[config.mk]
export PLATFORM = ihp-sg13g2
export DESIGN_NAME = fpu_f2i_flat
export DESIGN_NICKNAME = d
export VERILOG_FILES = /design/src/rtl/fpu_f2i_if.sv /design/src/rtl/fpu_f2i.sv /design/src/flat_wrapper.sv
export SDC_FILE = /design/constraint.sdc
export NUM_CORES = 1
export LEC_CHECK = 0
export BUFFER_PORTS_ARGS = -buffer_cell sg13g2_buf_2
export CORE_UTILIZATION = 56
export DETAILED_ROUTE_END_ITERATION = 7
export PLACE_DENSITY_LB_ADDON = 0.25
export SLEW_MARGIN = 15
export SYNTH_ARGS = -nofsm -noshare
export SYNTH_HDL_FRONTEND = slang
export SYNTH_SLANG_ARGS = --single-unit
[constraint.sdc]
create_clock -name CLK -period 2.1 [get_ports CLK]
set_input_delay 0.105 -clock CLK [delete_from_list [all_inputs] [get_ports CLK]]
set_output_delay 0.105 -clock CLK [all_outputs]
set_load 0.05 [all_outputs]
[src/rtl/fpu_f2i_if.sv]
`default_nettype none
// ----------------------------------------------------------------------------
// Module   : fpu_f2i_if
// Purpose  : Operand/result bundle for the float-to-int converter.
// Revision : 1.0 - initial release
// ----------------------------------------------------------------------------
interface fpu_f2i_if;
    logic        IN_VALID;
    logic [31:0] A;
    logic        CLR_FLAGS;
    logic        OUT_VALID;
    logic [31:0] Z;
    logic        INVALID;
    logic        INEXACT;
    logic        STICKY_INV;
    logic        STICKY_INX;

    modport master (
        output IN_VALID, A, CLR_FLAGS,
        input  OUT_VALID, Z, INVALID, INEXACT, STICKY_INV, STICKY_INX
    );

    modport slave (
        input  IN_VALID, A, CLR_FLAGS,
        output OUT_VALID, Z, INVALID, INEXACT, STICKY_INV, STICKY_INX
    );
endinterface
`default_nettype wire

[src/rtl/fpu_f2i.sv]
`default_nettype none
// ----------------------------------------------------------------------------
// Module   : fpu_f2i
// Purpose  : 3-stage IEEE-754 single to signed 32-bit integer converter.
// Revision : 1.0 - initial release
// ----------------------------------------------------------------------------
module fpu_f2i #(
    parameter int RNE    = 1,
    parameter int STAGES = 3
) (
    input  wire logic  CLK,
    input  wire logic  RESET,
    fpu_f2i_if.slave   bus
);

    generate
        if (STAGES != 3) begin : g_bad_stages
            $error("fpu_f2i: STAGES must be 3");
        end
    endgenerate

    localparam logic [31:0] c_pos_sat = 32'h7FFF_FFFF;
    localparam logic [31:0] c_neg_sat = 32'h8000_0000;
    localparam logic [32:0] c_two31   = 33'h0_8000_0000;

    // ---------------- stage 1: unpack ----------------
    logic        s1_valid_q, s1_valid_d;
    logic        s1_sign_q,  s1_sign_d;
    logic [7:0]  s1_exp_q,   s1_exp_d;
    logic [23:0] s1_sig_q,   s1_sig_d;

    always_comb begin
        s1_valid_d = bus.IN_VALID;
        s1_sign_d  = s1_sign_q;
        s1_exp_d   = s1_exp_q;
        s1_sig_d   = s1_sig_q;
        if (bus.IN_VALID) begin
            s1_sign_d = bus.A[31];
            s1_exp_d  = bus.A[30:23];
            s1_sig_d  = {1'b1, bus.A[22:0]};
        end
    end

    always_ff @(posedge CLK) begin
        if (RESET) begin
            s1_valid_q <= 1'b0;
            s1_sign_q  <= 1'b0;
            s1_exp_q   <= 8'd0;
            s1_sig_q   <= 24'd0;
        end else begin
            s1_valid_q <= s1_valid_d;
            s1_sign_q  <= s1_sign_d;
            s1_exp_q   <= s1_exp_d;
            s1_sig_q   <= s1_sig_d;
        end
    end

    // ---------------- stage 2: align and round ----------------
    logic signed [8:0] w_u;
    logic [4:0]  w_rsh;
    logic [3:0]  w_lsh;
    logic [47:0] w_ext;
    logic [31:0] w_int;
    logic        w_guard;
    logic        w_sticky;
    logic        w_big;
    logic        w_inc;
    logic [32:0] w_mag;

    always_comb begin
        w_u      = $signed({1'b0, s1_exp_q}) - 9'sd127;
        // shift distances expressed on the biased exponent (150 = 127 + 23)
        w_rsh    = 5'(8'd150 - s1_exp_q);
        w_lsh    = 4'(s1_exp_q - 8'd150);
        w_ext    = 48'd0;
        w_int    = 32'd0;
        w_guard  = 1'b0;
        w_sticky = 1'b0;
        // anything at or above 2^32 is caught here so the left shift never wraps
        w_big    = (w_u >= 9'sd32);
        if (w_big) begin
            w_int = 32'd0;
        end else if (w_u >= 9'sd23) begin
            w_int = {8'd0, s1_sig_q} << w_lsh;
        end else if (w_u >= 9'sd0) begin
            w_ext    = {s1_sig_q, 24'd0} >> w_rsh;
            w_int    = {8'd0, w_ext[47:24]};
            w_guard  = w_ext[23];
            w_sticky = |w_ext[22:0];
        end else if (w_u == -9'sd1) begin
            w_guard  = 1'b1;
            w_sticky = |s1_sig_q[22:0];
        end else begin
            w_sticky = 1'b1;
        end
        w_inc = (RNE != 0) && w_guard && (w_sticky || w_int[0]);
        w_mag = {1'b0, w_int} + {32'd0, w_inc};
    end

    logic        s2_valid_q, s2_valid_d;
    logic        s2_sign_q,  s2_sign_d;
    logic        s2_zero_q,  s2_zero_d;
    logic        s2_nan_q,   s2_nan_d;
    logic        s2_inf_q,   s2_inf_d;
    logic        s2_big_q,   s2_big_d;
    logic        s2_inx_q,   s2_inx_d;
    logic [32:0] s2_mag_q,   s2_mag_d;

    always_comb begin
        s2_valid_d = s1_valid_q;
        s2_sign_d  = s2_sign_q;
        s2_zero_d  = s2_zero_q;
        s2_nan_d   = s2_nan_q;
        s2_inf_d   = s2_inf_q;
        s2_big_d   = s2_big_q;
        s2_inx_d   = s2_inx_q;
        s2_mag_d   = s2_mag_q;
        if (s1_valid_q) begin
            s2_sign_d = s1_sign_q;
            s2_zero_d = (s1_exp_q == 8'd0);
            s2_nan_d  = (s1_exp_q == 8'hFF) && (s1_sig_q[22:0] != 23'd0);
            s2_inf_d  = (s1_exp_q == 8'hFF) && (s1_sig_q[22:0] == 23'd0);
            s2_big_d  = w_big;
            s2_inx_d  = w_guard | w_sticky;
            s2_mag_d  = w_mag;
        end
    end

    always_ff @(posedge CLK) begin
        if (RESET) begin
            s2_valid_q <= 1'b0;
            s2_sign_q  <= 1'b0;
            s2_zero_q  <= 1'b0;
            s2_nan_q   <= 1'b0;
            s2_inf_q   <= 1'b0;
            s2_big_q   <= 1'b0;
            s2_inx_q   <= 1'b0;
            s2_mag_q   <= 33'd0;
        end else begin
            s2_valid_q <= s2_valid_d;
            s2_sign_q  <= s2_sign_d;
            s2_zero_q  <= s2_zero_d;
            s2_nan_q   <= s2_nan_d;
            s2_inf_q   <= s2_inf_d;
            s2_big_q   <= s2_big_d;
            s2_inx_q   <= s2_inx_d;
            s2_mag_q   <= s2_mag_d;
        end
    end

    // ---------------- stage 3: range check, negate, flags ----------------
    logic        out_valid_q,  out_valid_d;
    logic [31:0] z_q,          z_d;
    logic        invalid_q,    invalid_d;
    logic        inexact_q,    inexact_d;
    logic        sticky_inv_q, sticky_inv_d;
    logic        sticky_inx_q, sticky_inx_d;

    always_comb begin
        out_valid_d = s2_valid_q;
        z_d         = z_q;
        invalid_d   = invalid_q;
        inexact_d   = inexact_q;
        if (s2_valid_q) begin
            invalid_d = 1'b0;
            inexact_d = 1'b0;
            if (s2_zero_q) begin
                z_d = 32'd0;
            end else if (s2_nan_q) begin
                z_d       = c_pos_sat;
                invalid_d = 1'b1;
            end else if (s2_inf_q || s2_big_q) begin
                z_d       = s2_sign_q ? c_neg_sat : c_pos_sat;
                invalid_d = 1'b1;
            end else if (!s2_sign_q && (s2_mag_q >= c_two31)) begin
                z_d       = c_pos_sat;
                invalid_d = 1'b1;
            end else if (s2_sign_q && (s2_mag_q > c_two31)) begin
                z_d       = c_neg_sat;
                invalid_d = 1'b1;
            end else begin
                // a negative magnitude of exactly 2^31 negates to 0x80000000 here
                z_d       = s2_sign_q ? (~s2_mag_q[31:0] + 32'd1) : s2_mag_q[31:0];
                inexact_d = s2_inx_q;
            end
        end
        sticky_inv_d = (bus.CLR_FLAGS ? 1'b0 : sticky_inv_q) | (out_valid_d & invalid_d);
        sticky_inx_d = (bus.CLR_FLAGS ? 1'b0 : sticky_inx_q) | (out_valid_d & inexact_d);
    end

    always_ff @(posedge CLK) begin
        if (RESET) begin
            out_valid_q  <= 1'b0;
            z_q          <= 32'd0;
            invalid_q    <= 1'b0;
            inexact_q    <= 1'b0;
            sticky_inv_q <= 1'b0;
            sticky_inx_q <= 1'b0;
        end else begin
            out_valid_q  <= out_valid_d;
            z_q          <= z_d;
            invalid_q    <= invalid_d;
            inexact_q    <= inexact_d;
            sticky_inv_q <= sticky_inv_d;
            sticky_inx_q <= sticky_inx_d;
        end
    end

    assign bus.OUT_VALID  = out_valid_q;
    assign bus.Z          = z_q;
    assign bus.INVALID    = invalid_q;
    assign bus.INEXACT    = inexact_q;
    assign bus.STICKY_INV = sticky_inv_q;
    assign bus.STICKY_INX = sticky_inx_q;

endmodule
`default_nettype wire

[src/flat_wrapper.sv]
// flat-port wrapper written by rule: the top's interface ports become plain ports
module fpu_f2i_flat 
#(
    parameter int RNE    = 1,
    parameter int STAGES = 3
)
  (CLK, RESET, bus_IN_VALID, bus_A, bus_CLR_FLAGS, bus_OUT_VALID, bus_Z, bus_INVALID, bus_INEXACT, bus_STICKY_INV, bus_STICKY_INX);
  fpu_f2i_if bus_i ();
  input  wire logic CLK;
  input  wire logic RESET;
  input wire logic [$bits(bus_i.IN_VALID)-1:0] bus_IN_VALID;
  input wire logic [$bits(bus_i.A)-1:0] bus_A;
  input wire logic [$bits(bus_i.CLR_FLAGS)-1:0] bus_CLR_FLAGS;
  output wire logic [$bits(bus_i.OUT_VALID)-1:0] bus_OUT_VALID;
  output wire logic [$bits(bus_i.Z)-1:0] bus_Z;
  output wire logic [$bits(bus_i.INVALID)-1:0] bus_INVALID;
  output wire logic [$bits(bus_i.INEXACT)-1:0] bus_INEXACT;
  output wire logic [$bits(bus_i.STICKY_INV)-1:0] bus_STICKY_INV;
  output wire logic [$bits(bus_i.STICKY_INX)-1:0] bus_STICKY_INX;
  assign bus_i.IN_VALID = bus_IN_VALID;
  assign bus_i.A = bus_A;
  assign bus_i.CLR_FLAGS = bus_CLR_FLAGS;
  assign bus_OUT_VALID = bus_i.OUT_VALID;
  assign bus_Z = bus_i.Z;
  assign bus_INVALID = bus_i.INVALID;
  assign bus_INEXACT = bus_i.INEXACT;
  assign bus_STICKY_INV = bus_i.STICKY_INV;
  assign bus_STICKY_INX = bus_i.STICKY_INX;
  fpu_f2i #(.RNE(RNE), .STAGES(STAGES)) u_core (.CLK(CLK), .RESET(RESET), .bus(bus_i));
endmodule
==> results of run 1 <==
-- cells by family after synthesis --
logic type | Yosys count | synth area share
DFF | 110 | 0.314
AOI/OAI and AO/OA | 293 | 0.168
other | 1 | 0.000423
muxes | 114 | 0.170
buffers and inverters | 161 | 0.0836
xor gates and xnor gates | 32 | 0.0271
and+or+nand+nor | 456 | 0.237
-- cells in the final DEF, fill, tap and decap left out, types with 43 or more instances in the layout --
cell type	instances
nand2_1	105
mux2_1	68
a21oi_1	119
tiehi	110
nand2b_1	74
dfrbpq_1	106
buf_2	110
mux4_1	43
buf_1	290
nor2_1	75
o21ai_1	88
a22oi_1	47
-- power groups by stage --
stage / combinational [W] / sequential, W / clock [W]
floorplan: 0.000684 / 0.00296 / 0
global placement: 0.000944 / 0.00298 / 0
detailed placement: 0.000957 / 0.00298 / 0
CTS: 0.00104 / 0.00295 / 0.00177
global route: 0.00117 / 0.00296 / 0.00184
finish: 0.00110 / 0.00296 / 0.00175
-- worst max-delay path, stage by stage (launching register included) --
cell and delay (ns):
dfrbpq_2 0.20, buf_8 0.09, and2_2 0.15, xnor2_1 0.13, buf_8 0.12, buf_1 0.10, mux2_2 0.21, o21ai_1 0.14
nand3b_1 0.10, a221oi_1 0.17, nand3_1 0.17, buf_4 0.12, nor4_2 0.21, xor2_1 0.15, a21o_1 0.12
-- sequential cells by signal, indices dropped and copies added, names as in the netlist, 8 cells and up --
signal           flops
u_core.bus.Z        32
u_core.s2_mag_q     32
u_core.s1_sig_q     24
u_core.s1_exp_q      8
-- final cells by class --
type / count / area (um2)
clock buffers: 17 / 749
flip-flops and latches: 110 / 5400
repair buffers: 470 / 4480
fillers: 1286 / 7610
multi-input cells: 895 / 10500
clock inverters: 2 / 10.9
inverters: 36 / 203
tie cells: 110 / 798
-- worst paths after layout --
kind                                   start                               end  slack, ns  cells past startpoint
min reg2reg    u_core.bus.Z[27]$_SDFFE_PP0P_     u_core.bus.Z[27]$_SDFFE_PP0P_       0.28                      2
max reg2reg  u_core.s1_exp_q[1]$_SDFFE_PP0P_  u_core.s2_mag_q[16]$_SDFFE_PP0P_      -0.22                     14
max          u_core.s1_exp_q[1]$_SDFFE_PP0P_  u_core.s2_mag_q[16]$_SDFFE_PP0P_      -0.22                     14
min                                bus_A[24]   u_core.s1_exp_q[1]$_SDFFE_PP0P_       0.04                      3
-- metrics by stage --
stage / hold WS [ns] / worst slack, ns
global route: 0.00396 / -0.326
CTS: 0.00228 / -0.0184
global placement: 0.274 / -0.118
finish: 0.0356 / -0.215
floorplan: 0.211 / 0.000305
detailed placement: 0.279 / -0.202
-- routing by layer --
metal / up-vias / global-route usage
Metal5: - / 0
Metal4: 23 / 0.00450
Metal3: 638 / 0.184
Metal2: 4900 / 0.342
Metal1: 5124 / -
-- what timing repair did --
item / in CTS / in global routing
pin swaps: 16 / 43
setup buffers: 22 / 28
gates resized for setup: 50 / 31
endpoints found under the hold margin: 32 / 1
hold buffers: 32 / 1
setup endpoints to repair: 44 / 42
==> impl_metrics.tcl, run 1 <==
set metrics [dict create \
    status "finished, violations left" \
    failed_checks "fanout limit, setup timing" \
    postSynthCellCount 1167 \
    postPlaceCellArea_um2 19900 \
    seq_cells_post_synth 110 \
    yosysWarningCount 1 \
    place_inst 1543 \
    timing_max_transition_violations_final 0 \
    leak_pwr_nw 635 \
    tritoncts "done" \
    wl_metal3_mm 17.7 \
    synth.most_common_cell "a21oi_1" \
    fp.dieW_um 210 \
    timing.final.crit_period_ns 2.32 \
    combPwrFrac 0.190 \
    finalSetupViolCount 20 \
    synth_top_cell_area_share 0.314 \
    core_area_um2 29700 \
    synthFlopType "dfrbpq_1" \
    drive_gt1_frac 0.125 \
    post_synth_main_area_contributors "dfrbpq_1 31%, mux4_1 9.5%, mux2_1 7.5%" \
    critical_path_required_ns 2.28 \
    grt_pass1_wl_mm 66.5 \
    pin_count_of_the_biggest_net_entering_global_routing 17 \
    maxUsedRoutingLayer "Metal5" \
    tns_ns -2.23 \
    finalClockSkew_ns 0.0137 \
    boundaryPins 73 \
    mappedNetlistArea_um2 17200 \
    die_footprint_um2 44100 \
    p_clk_frac 0.301 \
    metal2_length_mm 22.3 \
    setup.worst_path.class "reg -> reg" \
    cts.clk_slew.worst_paths_ns 0.03 \
    final-instance-count-excl-fill 1640 \
    start_util 0.578 \
    port_buffer_cells 72 \
    fmax_mhz 432 \
    cts_made_buffers 17 \
    setup_ws_ns -0.215 \
    share_seq_of_total_power 0.509 \
    finalCoreUtilization 0.744 \
    max-cap-violations 0 \
    finalHoldViolCount 0 \
    grt_pass1_vias 9956 \
    dp_hpwl_mm 32.8 \
    cp_data_arrival_time_ns 2.49 \
    grt_setup_unrepaired "true" \
    overflow 0 \
    viasPerCell 6.52 \
    ctsRootBufferMaster "buf_8" \
    netlist_cell_types 38 \
    insertion_delay_ns 0.31 \
    drt_first_pass_iters 5 \
    hold_class "in -> reg" \
    place.gp.congestion 0.548 \
    fanout_violations 1 \
    final_antenna_net_count 0 \
    internal_power_w 0.00460 \
    antennaDiodeCount 0 \
    fin_crit_sh 1.10 \
    floorplan.die.height_um 210 \
    start_kind "flop" \
    cts_max_level 4 \
    rows 45 \
    drc 0 \
    postRouteWirelength_mm 44.1 \
    synth.top_cells.by_count "126 x a21oi_1, 110 x dfrbpq_1, 107 x nand2_1" \
    dr_vias 10685 \
    dr.first_iter.drc_count 944 \
    overall_power_consumption_w 0.00581 \
    clock_tree.buffer_depth 2 \
    yosysSeqAreaShare 0.314 \
    gr-usage-all-layers 0.128 \
    p_sw_w 0.00121 \
    timing.max_slew.rel_slack 0.845 \
    clkSinkCount 110 \
    synth.largest_area_cell "dfrbpq_1" \
    powerDensity_nw_per_um2 263 \
    worstMarginPinSlew_ns 0.388 \
    critPathCaptureType "flop" \
    syn2layout_area_growth_pct 28.8 \
    design.final.nets 1676 \
    netSwitchingFraction 0.209 \
    synth.avg_cell_area_um2 14.7 \
    route.metal4.wl_mm 4.01 \
    finalInstanceArea_um2 22100 \
    antenna_found_initial 0 \
    critical_path_peak_fanout 7 \
    power.ir.vdd_worst_v 0.00830 \
    tapCellCount 0 \
    wl_per_cell_um 26.9 \
]
Power figures use the tool's default switching activity.
==> inputs of run 2 (changes only) <==
--- a/config.mk
+++ b/config.mk
@@ -9,6 +9,7 @@
 export CORE_UTILIZATION = 56
 export DETAILED_ROUTE_END_ITERATION = 7
 export PLACE_DENSITY_LB_ADDON = 0.25
+export REMOVE_ABC_BUFFERS = 1
 export SLEW_MARGIN = 15
 export SYNTH_ARGS = -nofsm -noshare
 export SYNTH_HDL_FRONTEND = slang
==> run 2 against run 1 <==
  * The flow still finishes with violations (fanout limit, setup timing)
  * Cell area is 0.68% lower
  * Global-route usage is 0.26 points lower
  * Total power hardly changed
  * Register-to-register slack better by 0.05 ns
  * Clock skew is 0.0021 ns higher
  * Routed wire length is 3.1% lower
  * Die area stayed put
  * Maximum frequency is 2.4% higher
  * Via count is 2.5% lower
  * Worst setup slack better by 0.053 ns
  * Count of clock-buffer cells in the layout stayed put
==> impl_metrics.tcl, run 2 (synthesized netlist as in run 1, its figures left out) <==
set metrics [dict create \
    status "finished, violations left" \
    failed_checks "fanout limit, setup timing" \
    design.final.nets 1654 \
    final-instance-count-excl-fill 1618 \
    clock_tree.buffer_depth 2 \
    power.ir.vdd_worst_v 0.0155 \
    tritoncts "done" \
    finalClockSkew_ns 0.0158 \
    grt_pass1_wl_mm 65.6 \
    cts_max_level 4 \
    boundaryPins 73 \
    layout.cells.most_common "buf_1" \
    critical_path_required_ns 2.28 \
    die_footprint_um2 44100 \
    overflow 0 \
    antenna_found_initial 0 \
    start_kind "flop" \
    insertion_delay_ns 0.31 \
    wl_metal3_mm 16.6 \
    powerDensity_nw_per_um2 265 \
    p_sw_w 0.00122 \
    antennaDiodeCount 0 \
    fin_crit_sh 1.08 \
    hold_class "in -> reg" \
    maxUsedRoutingLayer "Metal5" \
    combPwrFrac 0.188 \
    internal_power_w 0.00459 \
    netSwitchingFraction 0.210 \
    route.metal4.wl_mm 4.79 \
    dr_vias 10417 \
    place.gp.congestion 0.569 \
    drive_gt1_frac 0.135 \
    cts_made_buffers 17 \
    final.fill_count 1364 \
    critical_path_peak_fanout 4 \
    fanout_violations 1 \
    finalSetupViolCount 17 \
    place_inst 1527 \
    fp.dieW_um 210 \
    final_antenna_net_count 0 \
    drc 0 \
    max-cap-violations 0 \
    setup.worst_path.class "reg -> reg" \
    pin_count_of_the_biggest_net_entering_global_routing 17 \
    regArea_um2 5390 \
    timing.final.crit_period_ns 2.26 \
    critical-path-top-cell-by-count "buf_2" \
    p_clk_frac 0.303 \
    worstMarginPinSlew_ns 0.381 \
    most-common-layout-cells "257 x buf_1, 124 x a21oi_1, 120 x buf_2, 110 x tiehi, 108 x dfrbpq_1" \
    timing_max_transition_violations_final 0 \
    ctsRootBufferMaster "buf_8" \
    grt_pass1_vias 9996 \
    dr.first_iter.drc_count 965 \
    postRouteWirelength_mm 42.7 \
    core_area_um2 29700 \
    gr-usage-all-layers 0.125 \
    fmax_mhz 442 \
    cts.clk_slew.worst_paths_ns 0.03 \
    port_buffer_cells 72 \
    finalCoreUtilization 0.739 \
    timing.max_slew.rel_slack 0.848 \
    finalHoldViolCount 0 \
    cpPeakStageDelay_ns 0.22 \
    leak_pwr_nw 630 \
    setup_ws_ns -0.162 \
    viasPerCell 6.44 \
    dp_hpwl_mm 32.8 \
    syn2layout_area_growth_pct 27.9 \
    worst_path_max_delay_cell "dfrbpq_2" \
    critPathCaptureType "flop" \
    tapCellCount 0 \
    floorplan.die.height_um 210 \
    cp_data_arrival_time_ns 2.45 \
    area_of_the_multi_input_gates_um2 10500 \
    drt_first_pass_iters 5 \
    start_util 0.578 \
    share_seq_of_total_power 0.510 \
    grt_setup_unrepaired "true" \
    rows 45 \
    cp_cell_sequence "buf_8 > and2_2 > xnor2_1 > buf_2 > buf_2 > mux4_1 > a22oi_1 > o21ai_1 > and4_1 > nand4_1 > buf_2 > nor3_2 > mux2_1 > a21o_1" \
    metal2_length_mm 21.3 \
    wl_per_cell_um 26.4 \
    clkSinkCount 110 \
]
==> run 2: cell types whose count changed in the layout (fill, tap and decap cells not counted), sizes merged <==
cell / before / now
dlygate4sd3: 33 / 32
buf: 454 / 433
==> run 2: through the flow <==
| step | total power (W) | instance area [um2] | worst slack [ns] | setup TNS, ns | hold slack, ns |
|---|---|---|---|---|---|
| 6_report | 0.00581 | 22000 | -0.162 | -1.97 | 0.0531 |
| 4_1_cts | 0.00576 | 21500 | -0.0799 | -0.692 | 0.0361 |
| 2_1_floorplan | 0.00360 | 16700 | -2.23 | -56.19 | 0.158 |
| 3_3_place_gp | 0.00392 | 19900 | -0.257 | -4.41 | 0.276 |
| 3_5_place_dp | 0.00394 | 19900 | -0.283 | -4.83 | 0.279 |
| 5_1_grt | 0.00597 | 22000 | -0.281 | -4.34 | 0.0320 |
==> run 2: final timing paths <==
kind	slack (ns)	cells past startpoint	end	startpoint
hold reg to reg	0.29	2	u_core.bus.Z[9]$_SDFFE_PP0P_	u_core.bus.Z[9]$_SDFFE_PP0P_
setup / recovery	-0.16	14	u_core.s2_mag_q[15]$_SDFFE_PP0P_	u_core.s1_exp_q[0]$_SDFFE_PP0P_
setup reg to reg	-0.16	14	u_core.s2_mag_q[15]$_SDFFE_PP0P_	u_core.s1_exp_q[0]$_SDFFE_PP0P_
hold / removal	0.05	3	u_core.s1_sig_q[10]$_SDFFE_PP0P_	bus_IN_VALID
==> run 2: critical path, delay by kind of cell (launching register included) <==
family | cells | cell delay (ns)
compound gates | 3 | 0.30
xor+xnor | 1 | 0.17
buf+inv | 4 | 0.49
flops | 1 | 0.22
mux | 2 | 0.36
simple gates | 4 | 0.60
==> run 2: what timing repair did <==
item                                    CTS  global route
hold buffers                             32             0
setup buffers                            27            24
pin swaps                                24            49
endpoints found under the setup margin   24            27
hold endpoints to repair                 33             0
gates resized for setup                  39            54
==> run 2: per-layer routing <==
layer / track usage / vias up
Metal5: 0 / -
Metal4: 0.0181 / 14
Metal3: 0.173 / 598
Metal2: 0.330 / 4740
Metal1: - / 5065
==> run 2: area by class of cell <==
class | count | area share
Timing Repair Buffer | 448 | 0.197
Tie cell | 110 | 0.0364
Multi-Input combinational cell | 895 | 0.477
Inverter | 36 | 0.00934
Sequential cell | 110 | 0.246
Clock inverter | 2 | 0.000496
Clock buffer | 17 | 0.0341
==> run 2: power by group through the flow <==
| stage | Clock (W) | Sequential, W | Combinational, W |
|---|---|---|---|
| 4_1_cts | 0.00179 | 0.00296 | 0.00102 |
| 2_1_floorplan | 0 | 0.00302 | 0.000578 |
| 5_1_grt | 0.00184 | 0.00297 | 0.00116 |
| 3_3_place_gp | 0 | 0.00298 | 0.000938 |
| 3_5_place_dp | 0 | 0.00298 | 0.000955 |
| 6_report | 0.00176 | 0.00296 | 0.00109 |
==> inputs of run 3 (changes only) <==
--- a/config.mk
+++ b/config.mk
@@ -5,10 +5,11 @@
 export SDC_FILE = /design/constraint.sdc
 export NUM_CORES = 1
 export LEC_CHECK = 0
+export ABC_AREA = 1
 export BUFFER_PORTS_ARGS = -buffer_cell sg13g2_buf_2
 export CORE_UTILIZATION = 56
 export DETAILED_ROUTE_END_ITERATION = 7
-export PLACE_DENSITY_LB_ADDON = 0.25
+export PLACE_DENSITY_LB_ADDON = 0.05
 export REMOVE_ABC_BUFFERS = 1
 export SLEW_MARGIN = 15
 export SYNTH_ARGS = -nofsm -noshare
==> run 3 against run 2 <==
  * The flow still finishes with violations (fanout limit, setup timing)
  * Register-to-register slack worse by 0.89 ns
  * Area after synthesis down 11%
  * Sequential power about the same
  * Sequential share of layout area down 1.1 points
  * Cell count up 28%
  * Total power up 10%
  * Critical path depth up 13
  * Cell area up 4.9%
  * Critical endpoint is now u_core.bus.Z[19]$_SDFFE_PP0P_
==> impl_metrics.tcl, run 3 <==
set metrics [dict create \
    syn2layout_area_growth_pct 49.9 \
    cpPeakStageDelay_ns 0.21 \
    netlist_cell_types 35 \
    dp_hpwl_mm 30.7 \
    most-common-layout-cells "559 x buf_1, 263 x nand2_1, 182 x o21ai_1, 133 x a21oi_1, 114 x buf_2" \
    dr_vias 12216 \
    critical_path_required_ns 2.27 \
    synth.top_cells.by_count "307 x nand2_1, 182 x o21ai_1, 161 x a21oi_1" \
    p_sw_w 0.00161 \
    core_area_um2 26800 \
    synth.avg_cell_area_um2 12.0 \
    finalHoldViolCount 0 \
    setup.worst_path.class "reg -> reg" \
    pre_cts_ws_ns -0.738 \
    wl_metal3_mm 17.2 \
    dr.first_iter.drc_count 1133 \
    finalSetupViolCount 55 \
    cts.clk_slew.worst_paths_ns 0.03 \
    port_buffer_cells 72 \
    tapCellCount 0 \
    critical-path-top-delay-family "simple AND/OR/NAND/NOR gates" \
    antenna_found_initial 0 \
    final_antenna_net_count 0 \
    start_util 0.572 \
    insertion_delay_ns 0.31 \
    worst_path_max_delay_cell "nand4_1" \
    overflow 0 \
    drc 0 \
    cts_made_buffers 17 \
    tritoncts "done" \
    leak_pwr_nw 421 \
    grt_setup_unrepaired "true" \
    synth.largest_area_cell "dfrbpq_1" \
    viasPerCell 5.90 \
    grt_pass1_vias 11080 \
    timing.max_slew.rel_slack 0.894 \
    grt_pass1_wl_mm 69.2 \
    powerDensity_nw_per_um2 278 \
    timing.final.crit_period_ns 3.15 \
    mappedNetlistArea_um2 15400 \
    boundaryPins 73 \
    drive_gt1_frac 0.142 \
    yosysSeqAreaShare 0.351 \
    yosysWarningCount 1 \
    ctsRootBufferMaster "buf_8" \
    synth.most_common_cell "nand2_1" \
    gr-usage-all-layers 0.147 \
    cts_max_level 4 \
    antennaDiodeCount 0 \
    design.final.nets 2108 \
    postSynthCellCount 1284 \
    start_kind "flop" \
    share_seq_of_total_power 0.464 \
    failed_checks "fanout limit, setup timing" \
    fanout_violations 1 \
    pin_count_of_the_biggest_net_entering_global_routing 17 \
    clock_tree.buffer_depth 2 \
    hold_class "in -> reg" \
    critical_path_peak_fanout 4 \
    finalClockSkew_ns 0.00806 \
    max-cap-violations 0 \
    fmax_mhz 317 \
    post_synth_main_area_contributors "dfrbpq_1 35%, nand2_1 15%, o21ai_1 11%" \
    p_clk_frac 0.278 \
    floorplan.die.height_um 201 \
    combPwrFrac 0.258 \
    place.gp.congestion 0.551 \
    rows 43 \
    critPathCaptureType "flop" \
    cp_data_arrival_time_ns 3.32 \
    route.metal4.wl_mm 7.58 \
    synthFlopType "dfrbpq_1" \
    setup_ws_ns -1.05 \
    die_footprint_um2 40300 \
    layout.cells.most_common "buf_1" \
    netSwitchingFraction 0.251 \
    wl_per_cell_um 23.0 \
    fin_crit_sh 1.50 \
    holdWs_ns 0.0242 \
    clkSinkCount 110 \
    critical_path_buf_inv_count 2 \
    metal2_length_mm 22.9 \
    worstMarginPinSlew_ns 0.266 \
    status "finished, violations left" \
    timing_max_transition_violations_final 0 \
    postRouteWirelength_mm 47.7 \
    internal_power_w 0.00479 \
    drt_first_pass_iters 5 \
    fp.dieW_um 201 \
    seq_cells_post_synth 110 \
    power.ir.vdd_worst_v 0.0414 \
    synth_top_cell_area_share 0.351 \
]
==> run 3: changes by cell type after synthesis, sizes merged, moves of 15 or more <==
cell,previous run,this run
a21oi,129,163
a22oi,47,10
and2,31,10
buf,125,83
inv,36,108
mux2,71,8
mux4,43,0
nand2,108,314
nand2b,74,15
nand3,32,84
nor2,81,106
nor3,34,19
nor4,21,5
o21ai,88,182
==> run 3: cell type report <==
| class | count | area [um2] |
|---|---|---|
| multi-input cells | 982 | 9010 |
| inverters | 108 | 621 |
| clock buffers | 17 | 749 |
| repair buffers | 743 | 6450 |
| clock inverters | 2 | 10.9 |
| fillers | 999 | 3800 |
| tie cells | 110 | 798 |
| flip-flops and latches | 110 | 5400 |
==> run 3: final timing paths <==
| check | startpoint | to | slack, ns | depth (start not counted) |
|---|---|---|---|---|
| hold / removal | bus_A[3] | u_core.s1_sig_q[3]$_SDFFE_PP0P_ | 0.02 | 3 |
| setup reg to reg | u_core.s2_mag_q[0]$_SDFFE_PP0P_ | u_core.bus.Z[19]$_SDFFE_PP0P_ | -1.05 | 27 |
| setup / recovery | u_core.s2_mag_q[0]$_SDFFE_PP0P_ | u_core.bus.Z[19]$_SDFFE_PP0P_ | -1.05 | 27 |
| hold reg to reg | u_core.bus.Z[8]$_SDFFE_PP0P_ | u_core.bus.Z[8]$_SDFFE_PP0P_ | 0.30 | 2 |
==> run 3: cells by family after synthesis <==
kind of cell              share of synthesized area
AOI/OAI and AO/OA                             0.220
xor gates and xnor gates                     0.0227
buffers and inverters                        0.0892
DFF                                           0.351
muxes                                       0.00945
other                                      0.000472
and+or+nand+nor                               0.308
==> run 3: through the flow <==
stage / std cells / cell area (um2) / utilization / setup TNS [ns] / total power (W)
after floorplan: 1310 / 15400 / - / -54.31 / 0.00363
after global placement: 1854 / 19700 / 0.735 / -21.94 / 0.00418
after detailed placement: 1854 / 19700 / 0.735 / -28.07 / 0.00421
after CTS: 2069 / 22400 / 0.836 / -28.34 / 0.00618
after global routing: 2072 / 23000 / 0.858 / -52.47 / 0.00663
final: 2072 / 23000 / 0.858 / -44.01 / 0.00640
==> run 3: worst min-delay path, delay by kind of cell <==
kind	cells	cell delay [ns]
AOI/OAI and AO/OA	2	0.13
buffers and inverters	1	0.06
==> run 3: power groups by stage <==
stage	Combinational, W	Sequential, W	Clock (W)
2_1_floorplan	0.000600	0.00303	0
4_1_cts	0.00144	0.00297	0.00177
3_3_place_gp	0.00119	0.00299	0
5_1_grt	0.00178	0.00298	0.00187
6_report	0.00165	0.00297	0.00178
3_5_place_dp	0.00121	0.00299	0
==> run 3: what timing repair did <==
item                                    4_1_cts  5_1_grt
resized for setup                            63      104
hold buffers                                 28        4
endpoints found under the setup margin       54       62
pin swaps                                    43       76
hold endpoints to repair                     29        4
setup buffers                               170       83
==> run 3: per-layer routing <==
metal / track usage / share of wire / up-vias
Metal5: 0 / 0.00071 / -
Metal4: 0.0320 / 0.16 / 18
Metal3: 0.193 / 0.36 / 960
Metal1: - / - / 5822
Metal2: 0.390 / 0.48 / 5416
